$ cat config.mk
export PLATFORM = ihp-sg13g2
export DESIGN_NAME = instr_fetch_unit_flat
export DESIGN_NICKNAME = d
export VERILOG_FILES = /design/src/rtl/instr_fetch_if.sv /design/src/rtl/instr_fetch_unit.sv /design/src/flat_wrapper.sv
export SDC_FILE = /design/constraint.sdc
export NUM_CORES = 1
export LEC_CHECK = 0
export ABC_AREA = 1
export BUFFER_PORTS_ARGS = -buffer_cell sg13g2_buf_1
export CAP_MARGIN = 10
export CORE_ASPECT_RATIO = 1.75
export CORE_MARGIN = 22
export CORE_UTILIZATION = 40
export CTS_CLUSTER_SIZE = 4
export DETAILED_ROUTE_END_ITERATION = 8
export GPL_ROUTABILITY_DRIVEN = 0
export PLACE_DENSITY = 0.7
export SYNTH_ARGS = -nofsm -noshare
export SYNTH_HDL_FRONTEND = slang
export SYNTH_SLANG_ARGS = --single-unit
$ cat constraint.sdc
create_clock -name clk -period 1.74 [get_ports clk]
set_input_delay 0.435 -clock clk [delete_from_list [all_inputs] [get_ports clk]]
set_output_delay 0.435 -clock clk [all_outputs]
set_load 0.005 [all_outputs]
$ cat src/rtl/instr_fetch_if.sv
// Fetch-stage bus bundle: PC hand-off, instruction-memory read channel and decode hand-off.
// The fetch unit binds the master modport; the surrounding pipeline binds the slave modport.
interface instr_fetch_if #(
  parameter int WORD_SIZE = 32
);
  // PC register side
  logic [WORD_SIZE-1:0] pc_addr;
  logic                 pc_halt;
  logic                 flush;
  logic                 halt_req;

  // Instruction memory side
  logic                 mem_req;
  logic [WORD_SIZE-1:0] mem_addr;
  logic                 mem_ready;
  logic                 mem_rvalid;
  logic [WORD_SIZE-1:0] mem_rdata;

  // Decode side
  logic                 instr_valid;
  logic [WORD_SIZE-1:0] instr;
  logic [WORD_SIZE-1:0] instr_pc;
  logic                 instr_ready;

  modport master (
    input  pc_addr, flush, halt_req,
    input  mem_ready, mem_rvalid, mem_rdata,
    input  instr_ready,
    output pc_halt, mem_req, mem_addr,
    output instr_valid, instr, instr_pc
  );

  modport slave (
    output pc_addr, flush, halt_req,
    output mem_ready, mem_rvalid, mem_rdata,
    output instr_ready,
    input  pc_halt, mem_req, mem_addr,
    input  instr_valid, instr, instr_pc
  );
endinterface

$ cat src/rtl/instr_fetch_unit.sv
// Instruction fetch unit: samples the PC, reads one word from instruction memory and
// holds it for decode; the PC is released only on a delivered instruction or a flush.
module instr_fetch_unit #(
  parameter int WORD_SIZE = 32,
  parameter int COUNT_W   = 32
) (
  input  logic               clk,
  input  logic               rst_n,
  instr_fetch_if.master      bus,
  output logic [COUNT_W-1:0] fetch_count
);

  typedef enum logic [2:0] {
    IDLE,
    REQ,
    WAIT,
    HOLD,
    DRAIN
  } state_e;

  state_e               state_q,    state_d;
  logic [WORD_SIZE-1:0] cur_pc_q,   cur_pc_d;
  logic [WORD_SIZE-1:0] instr_q,    instr_d;
  logic [WORD_SIZE-1:0] instr_pc_q, instr_pc_d;
  logic [COUNT_W-1:0]   count_q,    count_d;

  // NOTE: sequential state uses non-blocking assignments so every register samples pre-edge values.
  always_ff @(posedge clk or negedge rst_n) begin
    if (!rst_n) begin
      state_q    <= IDLE;
      cur_pc_q   <= '0;
      instr_q    <= '0;
      instr_pc_q <= '0;
      count_q    <= '0;
    end else begin
      state_q    <= state_d;
      cur_pc_q   <= cur_pc_d;
      instr_q    <= instr_d;
      instr_pc_q <= instr_pc_d;
      count_q    <= count_d;
    end
  end

  // NOTE: every variable gets a default before the case so no path can infer a latch.
  always_comb begin
    state_d    = state_q;
    cur_pc_d   = cur_pc_q;
    instr_d    = instr_q;
    instr_pc_d = instr_pc_q;
    count_d    = count_q;

    unique case (state_q)
      IDLE: begin
        if (!bus.halt_req && !bus.flush) begin
          cur_pc_d = bus.pc_addr;
          state_d  = REQ;
        end
      end

      // An accepted request still owes a response, so a flush here must drain it.
      REQ: begin
        if (bus.flush) begin
          state_d = bus.mem_ready ? DRAIN : IDLE;
        end else if (bus.mem_ready) begin
          state_d = WAIT;
        end
      end

      WAIT: begin
        if (bus.flush) begin
          state_d = bus.mem_rvalid ? IDLE : DRAIN;
        end else if (bus.mem_rvalid) begin
          instr_d    = bus.mem_rdata;
          instr_pc_d = cur_pc_q;
          state_d    = HOLD;
        end
      end

      // Flush wins over instr_ready: a redirected instruction is never counted.
      HOLD: begin
        if (bus.flush) begin
          state_d = IDLE;
        end else if (bus.instr_ready) begin
          count_d = count_q + COUNT_W'(1);
          state_d = IDLE;
        end
      end

      DRAIN: begin
        if (bus.mem_rvalid) begin
          state_d = IDLE;
        end
      end

      default: state_d = IDLE;
    endcase
  end

  assign bus.mem_req     = (state_q == REQ);
  assign bus.mem_addr    = (state_q == REQ) ? {cur_pc_q[WORD_SIZE-1:2], 2'b00} : '0;
  assign bus.instr_valid = (state_q == HOLD);
  assign bus.instr       = instr_q;
  assign bus.instr_pc    = instr_pc_q;
  assign fetch_count     = count_q;

  // The PC must hold while reset is asserted even if a flush is presented.
  assign bus.pc_halt = !rst_n || !(bus.flush || ((state_q == HOLD) && bus.instr_ready));

endmodule

$ cat src/flat_wrapper.sv
// flat-port wrapper written by rule: the top's interface ports become plain ports
module instr_fetch_unit_flat 
#(
  parameter int WORD_SIZE = 32,
  parameter int COUNT_W   = 32
)
  (clk, rst_n, fetch_count, bus_pc_addr, bus_flush, bus_halt_req, bus_mem_ready, bus_mem_rvalid, bus_mem_rdata, bus_instr_ready, bus_pc_halt, bus_mem_req, bus_mem_addr, bus_instr_valid, bus_instr, bus_instr_pc);
  instr_fetch_if #(.WORD_SIZE(WORD_SIZE)) bus_i ();
  input  logic clk;
  input  logic rst_n;
  output logic [COUNT_W-1:0] fetch_count;
  input wire logic [$bits(bus_i.pc_addr)-1:0] bus_pc_addr;
  input wire logic [$bits(bus_i.flush)-1:0] bus_flush;
  input wire logic [$bits(bus_i.halt_req)-1:0] bus_halt_req;
  input wire logic [$bits(bus_i.mem_ready)-1:0] bus_mem_ready;
  input wire logic [$bits(bus_i.mem_rvalid)-1:0] bus_mem_rvalid;
  input wire logic [$bits(bus_i.mem_rdata)-1:0] bus_mem_rdata;
  input wire logic [$bits(bus_i.instr_ready)-1:0] bus_instr_ready;
  output wire logic [$bits(bus_i.pc_halt)-1:0] bus_pc_halt;
  output wire logic [$bits(bus_i.mem_req)-1:0] bus_mem_req;
  output wire logic [$bits(bus_i.mem_addr)-1:0] bus_mem_addr;
  output wire logic [$bits(bus_i.instr_valid)-1:0] bus_instr_valid;
  output wire logic [$bits(bus_i.instr)-1:0] bus_instr;
  output wire logic [$bits(bus_i.instr_pc)-1:0] bus_instr_pc;
  assign bus_i.pc_addr = bus_pc_addr;
  assign bus_i.flush = bus_flush;
  assign bus_i.halt_req = bus_halt_req;
  assign bus_i.mem_ready = bus_mem_ready;
  assign bus_i.mem_rvalid = bus_mem_rvalid;
  assign bus_i.mem_rdata = bus_mem_rdata;
  assign bus_i.instr_ready = bus_instr_ready;
  assign bus_pc_halt = bus_i.pc_halt;
  assign bus_mem_req = bus_i.mem_req;
  assign bus_mem_addr = bus_i.mem_addr;
  assign bus_instr_valid = bus_i.instr_valid;
  assign bus_instr = bus_i.instr;
  assign bus_instr_pc = bus_i.instr_pc;
  instr_fetch_unit #(.WORD_SIZE(WORD_SIZE), .COUNT_W(COUNT_W)) u_core (.clk(clk), .rst_n(rst_n), .bus(bus_i), .fetch_count(fetch_count));
endmodule
==> results.ini, run 1 <==
[drt]
firstDrtPassIters=4
via_count=4537
drc=0
wl_metal3_um=10760
highest_layer=Metal4
drt-vias-per-instance=5.587
wl_metal2_um=12510
antenna_left=0
drtIter0Drc=220
metal4_length_um=409
routed_wl_um=23680
wire_per_inst_um=29.16

[clock_tree]
cts_tree=done
clockBufferDepth=3
cts_buffers=49
cts-root-buf=buf_8
clock_sinks=131
clkTransAtPathRegs_ns=0.02
clock_latency_ns=0.37
cts_hold_buffers=0
cts_max_level=5

[worst_setup_path]
r2r_cells=11
crit_path_end_kind=output pin
start_kind=register
cpMostUsedCell=inv_4
crit_type=reg -> out
max_stage_delay_ns=0.22
crit_chain=inv_4 -> nand2_1 -> nor2_2 -> inv_4 -> buf_2 -> nor2_1 -> buf_1
worstPathRequired_ns=1.30
worstPathArrival_ns=1.21
crit_path_top_delay_cell=dfrbpq_1
worst-path-max-fanout=8

[synthesis]
syn-cell-area_mm2=0.009905
yosysSeqAreaShare_pct=64.79
ys.flop_type=dfrbpq_1
synth_xor_xnor_area_share_pct=3.371
synth.top_cells.by_area=dfrbpq_1, mux2_1, nor2_1
synth_area_leader_cell=dfrbpq_1
ys_types=23
synth_common_cells=dfrbpq_1, nor2_1, nand2_1
yosys.area_share.simple_pct=13.74
ys_ff_latch=131
synth_compound_area_share_pct=6.704
synth_top_area_share_pct=64.79
synth.most_common_cell=dfrbpq_1
ys_warn_count=1
synth_comb_area_leader=simple AND/OR/NAND/NOR gates
synthMuxAreaShare_pct=6.595
postSynthAreaPerCell_um2=19.35
syn_inst=512

[timing]
tightest_slew_ns=0.2987
min_period_over_period_pct=94.74
slew_headroom_pct=88.09
hold_violations=0
slew_viol_final=0
finalCriticalPeriod_ns=1.649
fmax_ghz=0.6066
drv_fanout=1
setup-tns-final_ns=0
fin_skew_ns=0.01810
rsz0062_at_grt=false
setup-violations-final=0
setup_ws_ns=0.09149

[status]
violations=max-fanout violations
status=finished, violations left

[floorplanning]
core-area_mm2=0.02420
die_area_mm2=0.04109
die_x_um=163.0
num_rows=54
ios=202
die-height_um=252.2
start_util_pct=40.93
tap_cells=0

[cells_and_area]
stdcell_area_mm2=0.01331
drive_gt1_share_pct=9.113
fin_nets=882
area_growth_pct=34.35
stdcell_count=812
diodes=0

[grt]
grt_pass1_wl_um=35500
antenna_found_initial=0
grt_pass1_vias=4733
grt-ovfl-total=0
grt_usage_pct=7.799
grt_max_degree=17

[min_path]
hold_depth=3
hold_class=in -> reg

[power_and_ir_drop]
switching_share_pct=22.05
seqPwrFrac_pct=49.9
pwr-share-comb_pct=17.5
power_mw=11.83
clockPowerShare_pct=32.5
p_switching_mw=2.607
leakage_nw=773.3
power.internal_mw=9.218
ir_worst_vdd_mv=13.20
power_density_mw_per_mm2=888.7

[placement]
io_buffer_count=199
place_hpwl_um=18820
place_area_mm2=0.01174
dpl.cell_count=756
place_ws_ns=-0.004661

[job]
maxCapViolations=0

[routing by layer]
layer | GRT usage (%) | up-vias
Metal2 | 20.11 | 2106
Metal1 | - | 2356
Metal3 | 11.89 | 75
Metal5 | 0 | -
Metal4 | 0.04322 | 0
[kinds of logic (layout without fill, tap and decap cells)]
| kind of cell | after synthesis | in the layout |
|---|---|---|
| xor gates and xnor gates | 23 | 23 |
| muxes | 36 | 36 |
| DFF | 131 | 131 |
| and+or+nand+nor | 171 | 171 |
| buffers and inverters | 77 | 376 |
| other | 1 | 2 |
| AOI/OAI and AO/OA | 73 | 73 |
[stage by stage]
step	hold slack, ns	utilization (%)
after floorplan	0.2679	-
after global placement	0.2747	48.49
after detailed placement	0.2829	48.49
after CTS	0.2207	54.81
after global routing	0.2074	54.99
final	0.2477	54.99
[area by class of cell]
| class | count | area, µm² |
|---|---|---|
| Clock buffer | 49 | 1504 |
| Clock inverter | 3 | 16.33 |
| Fill cell | 1326 | 10890 |
| Inverter | 53 | 299.4 |
| Multi-Input combinational cell | 303 | 3019 |
| Sequential cell | 131 | 6418 |
| Tie cell | 2 | 14.52 |
| Timing Repair Buffer | 271 | 2036 |
[registers in the layout, indices dropped and copies added, names as in the netlist]
name                 flops
u_core.bus.instr        32
u_core.bus.instr_pc     32
u_core.cur_pc_q         32
u_core.fetch_count      32
u_core.state_q           3
[critical path: cells and delay by family, from the launching register on]
kind / cells / cell delay [ns]
DFF: 1 / 0.22
and+or+nand+nor: 3 / 0.27
buffers and inverters: 4 / 0.37
[power groups by stage]
stage               combinational, mW  clock, mW  sequential (mW)
global route                     2.34       4.03             5.97
global placement                 1.99          0             5.89
floorplan                       0.986          0             5.89
finish                           2.08       3.85             5.90
detailed placement               2.06          0             5.94
CTS                              2.10       3.88             5.91
[cell usage in the layout, fill, tap and decap left out, types with 3 or more instances in the layout]
cell type,n
a21oi_1,39
buf_1,254
buf_16,16
buf_2,10
buf_4,7
buf_8,33
dfrbpq_1,131
inv_1,54
mux2_1,36
nand2_1,56
nand2b_1,4
nand3_1,11
nand4_1,6
nor2_1,71
nor2b_1,7
nor3_1,6
nor3_2,3
o21ai_1,33
xnor2_1,15
xor2_1,8
[final timing paths]
check	from	slack, ns	to
setup / recovery	u_core.state_q[2]	0.09	bus_mem_addr[24]
hold / removal	bus_pc_addr[27]	0.25	u_core.cur_pc_q[27]
setup reg to reg	u_core.state_q[2]	0.15	u_core.fetch_count[30]
hold reg to reg	u_core.bus.instr_pc[5]	0.29	u_core.bus.instr_pc[5]
max in group asynchronous	rst_n	0.70	u_core.fetch_count[29]
min in group asynchronous	rst_n	0.50	u_core.bus.instr_pc[6]
[repair_timing]
action                     4_1_cts  5_1_grt
setup endpoints to repair       28       30
resized for setup                3        6
setup buffers                    0        4
pin swaps                        0        4
(Power assumes the default switching activity.)
==> inputs of run 2 (changes only) <==
SETUP_SLACK_MARGIN = 0.15   (was unset)
SLEW_MARGIN = 0   (was unset)
==> run 2 against run 1 <==
The run still ends with max-fanout violations unresolved. Clock-buffer cell count stayed put. Global-route usage is 0.19 points lower. Clock power hardly changed. Largest power group unchanged. First-iteration DRC count is 15% lower.
==> results.ini, run 2 (synthesized netlist as in run 1, its figures left out) <==
[floorplanning]
tap_cells=0  ; unchanged
num_rows=54  ; unchanged
die_x_um=163.0  ; unchanged
die_area_mm2=0.04109  ; unchanged
start_util_pct=40.93  ; unchanged
die-height_um=252.2  ; unchanged
core-area_mm2=0.02420  ; unchanged
ios=202  ; unchanged

[timing]
drv_fanout=1  ; unchanged
hold_slack_ns=0.2563  ; was 0.2477 ns
hold_violations=0  ; unchanged
fmax_ghz=0.6358  ; was 0.6066 GHz
finalCriticalPeriod_ns=1.573  ; was 1.649 ns
tightest_slew_ns=0.2651  ; was 0.2987 ns
rsz0062_at_grt=true  ; was false
setup-violations-final=0  ; unchanged
min_period_over_period_pct=90.40  ; was 94.74%
slew_viol_final=0  ; unchanged
slew_headroom_pct=89.43  ; was 88.09%
setup_ws_ns=0.1671  ; was 0.09149 ns
fin_skew_ns=0.005580  ; was 0.01810 ns

[grt]
grt_pass1_wl_um=35020  ; was 35500 µm
grt_pass1_vias=4819  ; was 4733
busiest_layer=Metal2  ; unchanged
metal4_usage_pct=0.06482  ; was 0.04322%
metal3_usage_pct=12.25  ; was 11.89%
grt_usage_pct=7.605  ; was 7.799%
grt_max_degree=17  ; unchanged
antenna_found_initial=0  ; unchanged
grt-ovfl-total=0  ; unchanged
metal2_usage_pct=18.74  ; was 20.11%

[cells_and_area]
stdcell_count=837  ; was 812
area_growth_pct=38.41  ; was 34.35%
seqCellArea_mm2=0.006423  ; was 0.006418 mm²
diodes=0  ; unchanged
multi_input_area_mm2=0.003110  ; was 0.003019 mm²
mostFrequentLayoutCell=buf_1  ; unchanged
final_cell_mix=buf_1, dfrbpq_1, nor2_1  ; unchanged
fin_nets=907  ; was 882
stdcell_area_mm2=0.01371  ; was 0.01331 mm²
nFillCells=1235  ; was 1326
drive_gt1_share_pct=14.70  ; was 9.113%

[worst_setup_path]
crit_type=reg -> out  ; unchanged
crit_path_end_kind=output pin  ; unchanged
worstPathArrival_ns=1.14  ; was 1.21 ns
reg2reg_slack_ns=0.20  ; was 0.15 ns
r2r_end=u_core.fetch_count[31]  ; was u_core.fetch_count[30]
worst-path-max-fanout=8  ; unchanged
r2r_cells=11  ; unchanged
start_kind=register  ; unchanged
worstPathRequired_ns=1.30  ; about the same
r2r-start=u_core.state_q[2]  ; unchanged

[clock_tree]
cts_tree=done  ; unchanged
cts_hold_buffers=0  ; unchanged
clkTransAtPathRegs_ns=0.02  ; about the same
cts_buffers=49  ; unchanged
clock_latency_ns=0.36  ; was 0.37 ns
clockBufferDepth=3  ; unchanged
clock_sinks=131  ; unchanged
cts_max_level=5  ; unchanged
cts-root-buf=buf_8  ; unchanged

[job]
maxCapViolations=0  ; unchanged

[power_and_ir_drop]
power_mw=12.03  ; was 11.83 mW
ir_worst_vdd_mv=10.74  ; was 13.20 mV
leakage_nw=768.7  ; was 773.3 nW
power_density_mw_per_mm2=877.5  ; was 888.7 mW/mm²

[placement]
place_hpwl_um=18640  ; was 18820 µm
place_ws_ns=-0.1036  ; was -0.004661 ns
dpl.cell_count=774  ; was 756
place_area_mm2=0.01186  ; was 0.01174 mm²
io_buffer_count=199  ; unchanged

[min_path]
hold_depth=3  ; unchanged
hold_class=in -> reg  ; unchanged
hold_end=u_core.cur_pc_q[25]  ; was u_core.cur_pc_q[27]
hold_start=bus_pc_addr[25]  ; was bus_pc_addr[27]

[drt]
wl_metal2_um=12060  ; was 12510 µm
drtIter0Drc=186  ; was 220
drc=0  ; unchanged
firstDrtPassIters=4  ; unchanged
wl_metal3_um=10910  ; was 10760 µm
metal4_length_um=424  ; was 409 µm
antenna_left=0  ; unchanged
via_count=4602  ; was 4537
wire_per_inst_um=27.95  ; was 29.16 µm
routed_wl_um=23400  ; was 23680 µm
drt-vias-per-instance=5.498  ; was 5.587

[status]
violations=max-fanout violations  ; unchanged
status=finished, violations left  ; unchanged

[run 2: stage by stage]
step | util [%] | TNS (ns)
finish | 56.65 | 0
global route | 56.65 | 0
CTS | 55.76 | 0
detailed placement | 49.00 | -0.3531
global placement | 48.97 | -0.2544
floorplan | - | 0
[run 2: cell type report]
class	count	share of cell area, %
Sequential cell	131	46.85
Multi-Input combinational cell	303	22.68
Timing Repair Buffer	296	17.02
Clock buffer	49	10.97
Inverter	53	2.250
Clock inverter	3	0.1191
Tie cell	2	0.1059
[run 2: how the worst max path moves through the flow]
stage	start	endpoint	slack [ns]	cells after the start
detailed placement	bus_instr_ready	u_core.fetch_count[23]	-0.10	12
finish	u_core.state_q[2]	bus_mem_addr[19]	0.17	8
global placement	bus_instr_ready	u_core.fetch_count[29]	-0.08	12
floorplan	bus_instr_ready	u_core.fetch_count[27]	0.13	8
global route	u_core.state_q[2]	u_core.fetch_count[23]	0.05	12
CTS	u_core.state_q[0]	bus_mem_addr[24]	0.15	7
[run 2: worst max-delay path, cell delays in order (launching register included)]
cell      delay [ns]
dfrbpq_2        0.19
inv_4           0.03
nand2_1         0.05
nor2_2          0.08
inv_2           0.08
buf_8           0.10
buf_8           0.09
nor2_2          0.06
buf_2           0.09
[run 2: power breakdown]
part,internal (mW),switching (mW),total [mW]
combinational,1.09,1.23,2.31
sequential,5.58,0.316,5.90
clock,2.72,1.09,3.82
total,9.39,2.63,12.0
[run 2: per-layer routing]
metal,part of all wire (%),vias up
Metal3,47,69
Metal1,-,2412
Metal5,0,-
Metal2,52,2121
Metal4,1.8,0
[run 2: repair_timing]
action	CTS	global route
gates resized for setup	24	42
setup buffers	3	8
endpoints found under the setup margin	34	35
endpoints found under the hold margin	0	0
pin swaps	3	9
==> inputs of run 3 (changes only) <==
ABC_AREA = unset   (was 1)
CTS_CLUSTER_SIZE = 6   (was 4)
==> run 3 against run 2 <==
The run still ends with max-fanout violations unresolved. Combinational power shrank 47%. Clock-buffer cell count is the same. Wire length shrank 8.5%. Synthesized cell count shrank 23%. Sequential power shrank 7.1%. Critical endpoint is now bus_mem_addr[2]. Highest routed layer unchanged.
==> results.ini, run 3 <==
[status]
status=finished, violations left  ; unchanged
violations=max-fanout violations  ; unchanged

[timing]
finalCriticalPeriod_ns=1.537  ; was 1.573 ns
slew_viol_final=0  ; unchanged
fin_skew_ns=0.01512  ; was 0.005580 ns
drv_fanout=1  ; unchanged
rsz0062_at_grt=true  ; unchanged
tightest_slew_ns=0.2402  ; was 0.2651 ns
hold_violations=0  ; unchanged
fmax_ghz=0.6507  ; was 0.6358 GHz
setup-violations-final=0  ; unchanged
slew_headroom_pct=90.42  ; was 89.43%
setup_ws_ns=0.2032  ; was 0.1671 ns
setup-tns-final_ns=0  ; unchanged
min_period_over_period_pct=88.32  ; was 90.40%

[cells_and_area]
fin_nets=751  ; was 907
seqCellArea_mm2=0.006419  ; was 0.006423 mm²
area_growth_pct=34.51  ; was 38.41%
stdcell_count=681  ; was 837
nFillCells=1236  ; was 1235
mostFrequentLayoutCell=buf_1  ; unchanged
stdcell_area_mm2=0.01330  ; was 0.01371 mm²
multi_input_area_mm2=0.003208  ; was 0.003110 mm²
final_cell_mix=buf_1, dfrbpq_1, mux2_1  ; was buf_1, dfrbpq_1, nor2_1
diodes=0  ; unchanged
drive_gt1_share_pct=16.15  ; was 14.70%

[drt]
firstDrtPassIters=4  ; unchanged
metal4_length_um=139  ; was 424 µm
via_count=3841  ; was 4602
wl_metal2_um=11210  ; was 12060 µm
wl_metal3_um=10060  ; was 10910 µm
wire_per_inst_um=31.43  ; was 27.95 µm
drtIter0Drc=171  ; was 186
drt-vias-per-instance=5.640  ; was 5.498
antenna_left=0  ; unchanged
drc=0  ; unchanged
routed_wl_um=21410  ; was 23400 µm

[power_and_ir_drop]
power.internal_mw=8.638  ; was 9.394 mW
power_mw=10.52  ; was 12.03 mW
p_switching_mw=1.884  ; was 2.635 mW
leakage_nw=794.9  ; was 768.7 nW
power_density_mw_per_mm2=791.1  ; was 877.5 mW/mm²
ir_worst_vdd_mv=21.24  ; was 10.74 mV
clockPowerShare_pct=36.2  ; was 31.7%
pwr-share-comb_pct=11.7  ; was 19.2%
seqPwrFrac_pct=52.1  ; was 49.0%
switching_share_pct=17.90  ; was 21.90%

[worst_setup_path]
crit_path_end_kind=output pin  ; unchanged
r2r-start=u_core.state_q[2]  ; unchanged
crit_type=reg -> out  ; unchanged
worstPathRequired_ns=1.30  ; about the same
start_kind=register  ; unchanged
reg2reg_slack_ns=0.33  ; was 0.20 ns
crit_start=u_core.state_q[2]  ; unchanged
worstPathArrival_ns=1.10  ; was 1.14 ns
worst-path-max-fanout=8  ; unchanged

[synthesis]
ys.flop_type=dfrbpq_1  ; unchanged
synth_xor_xnor_area_share_pct=4.697  ; was 3.371%
syn_inst=393  ; was 512
postSynthAreaPerCell_um2=25.16  ; was 19.35 µm²
ys_types=28  ; was 23
ys_warn_count=1  ; unchanged
synth_compound_area_share_pct=0.4767  ; was 6.704%
ys_ff_latch=131  ; unchanged
synth_top_area_share_pct=64.90  ; was 64.79%
synth.most_common_cell=dfrbpq_1  ; unchanged
synthMuxAreaShare_pct=17.80  ; was 6.595%
yosys.area_share.simple_pct=9.376  ; was 13.74%
synth_common_cells=dfrbpq_1, mux2_1, and2_1  ; was dfrbpq_1, nor2_1, nand2_1
synth_comb_area_leader=multiplexers  ; was simple AND/OR/NAND/NOR gates
synth.top_cells.by_area=dfrbpq_1, mux2_1, xnor2_1  ; was dfrbpq_1, mux2_1, nor2_1
synth_area_leader_cell=dfrbpq_1  ; unchanged
syn-cell-area_mm2=0.009888  ; was 0.009905 mm²
yosysSeqAreaShare_pct=64.90  ; was 64.79%

[floorplanning]
die_x_um=162.9  ; was 163.0 µm
tap_cells=0  ; unchanged
die-height_um=252.0  ; was 252.2 µm
die_area_mm2=0.04104  ; was 0.04109 mm²
core-area_mm2=0.02420  ; unchanged
ios=202  ; unchanged
start_util_pct=40.86  ; was 40.93%
num_rows=54  ; unchanged

[placement]
place_hpwl_um=17000  ; was 18640 µm
place_ws_ns=0.05125  ; was -0.1036 ns
place_area_mm2=0.01156  ; was 0.01186 mm²
io_buffer_count=199  ; unchanged
dpl.cell_count=625  ; was 774

[clock_tree]
clockBufferDepth=3  ; unchanged
clock_sinks=131  ; unchanged
cts_max_level=5  ; unchanged
cts_hold_buffers=0  ; unchanged
clkTransAtPathRegs_ns=0.02  ; about the same
cts_tree=done  ; unchanged
cts-root-buf=buf_8  ; unchanged
clock_latency_ns=0.37  ; was 0.36 ns
cts_buffers=49  ; unchanged

[grt]
grt_pass1_wl_um=32100  ; was 35020 µm
grt_pass1_vias=4275  ; was 4819
metal4_usage_pct=0.03356  ; was 0.06482%
grt_usage_pct=7.116  ; was 7.605%
busiest_layer=Metal2  ; unchanged
grt_max_degree=17  ; unchanged
grt-ovfl-total=0  ; unchanged
metal3_usage_pct=11.31  ; was 12.25%
antenna_found_initial=0  ; unchanged
metal2_usage_pct=17.89  ; was 18.74%

[min_path]
hold_class=in -> reg  ; unchanged
hold_start=bus_pc_addr[16]  ; was bus_pc_addr[25]

[job]
maxCapViolations=0  ; unchanged

run 3: cell types whose count changed after synthesis, moves of 10 or more:
cell,change
a21oi_1,-39
nand2_1,-44
o21ai_1,-29
inv_1,-45
buf_1,-10
nor2_1,-63
mux2_1,+61
and2_1,+31
run 3: layer usage:
layer,vias up,part of all wire [%]
Metal1,2019,-
Metal2,1792,52
Metal3,30,47
Metal4,0,0.65
Metal5,-,0
run 3: cell families (layout without fill, tap and decap cells):
kind of cell / count (synthesis) / after routing
muxes: 97 / 97
AOI/OAI and AO/OA: 5 / 5
other: 1 / 2
and+or+nand+nor: 96 / 96
xor gates and xnor gates: 32 / 32
DFF: 131 / 131
buffers and inverters: 31 / 318
run 3: per-stage QoR:
| stage | util [%] | hold slack (ns) |
|---|---|---|
| final | 54.96 | 0.2503 |
| after global routing | 54.96 | 0.1717 |
| after CTS | 54.33 | 0.2359 |
| after detailed placement | 47.77 | 0.2720 |
| after global placement | 47.74 | 0.2698 |
| after floorplan | - | 0.2635 |
run 3: timing repair:
item	4_1_cts	5_1_grt
pin swaps	1	2
setup endpoints to repair	31	36
setup buffers	3	1
gates resized for setup	15	39
run 3: cell type report:
cell class / count / area share [%]
clock buffer: 49 / 11.31
sequential: 131 / 48.26
inverter: 7 / 0.2865
tie: 2 / 0.1091
clock inverter: 3 / 0.1228
timing repair buffer: 259 / 15.80
multi-input combinational: 230 / 24.12
run 3: worst paths after layout:
kind | end | cells after the start
max in group asynchronous | u_core.bus.instr[21] | 5
min in group asynchronous | u_core.bus.instr[30] | 3
setup / recovery | bus_mem_addr[2] | 6
hold reg to reg | u_core.fetch_count[31] | 1
hold / removal | u_core.cur_pc_q[16] | 2
setup reg to reg | u_core.fetch_count[8] | 7
run 3: worst max-delay path, cell delays in order (launching register included):
cell and delay [ns]:
dfrbpq_2 0.18, nand2b_2 0.11, nor2_2 0.08, buf_8 0.11
buf_16 0.08, and2_1 0.09, buf_2 0.09
run 3: power by group through the flow:
stage | registers (mW) | clock network [mW] | logic (mW)
6_report | 5.48 | 3.81 | 1.23
5_1_grt | 5.55 | 4.02 | 1.37
4_1_cts | 5.49 | 3.85 | 1.21
3_5_place_dp | 5.52 | 0 | 1.17
3_3_place_gp | 5.48 | 0 | 1.16
2_1_floorplan | 5.44 | 0 | 0.559
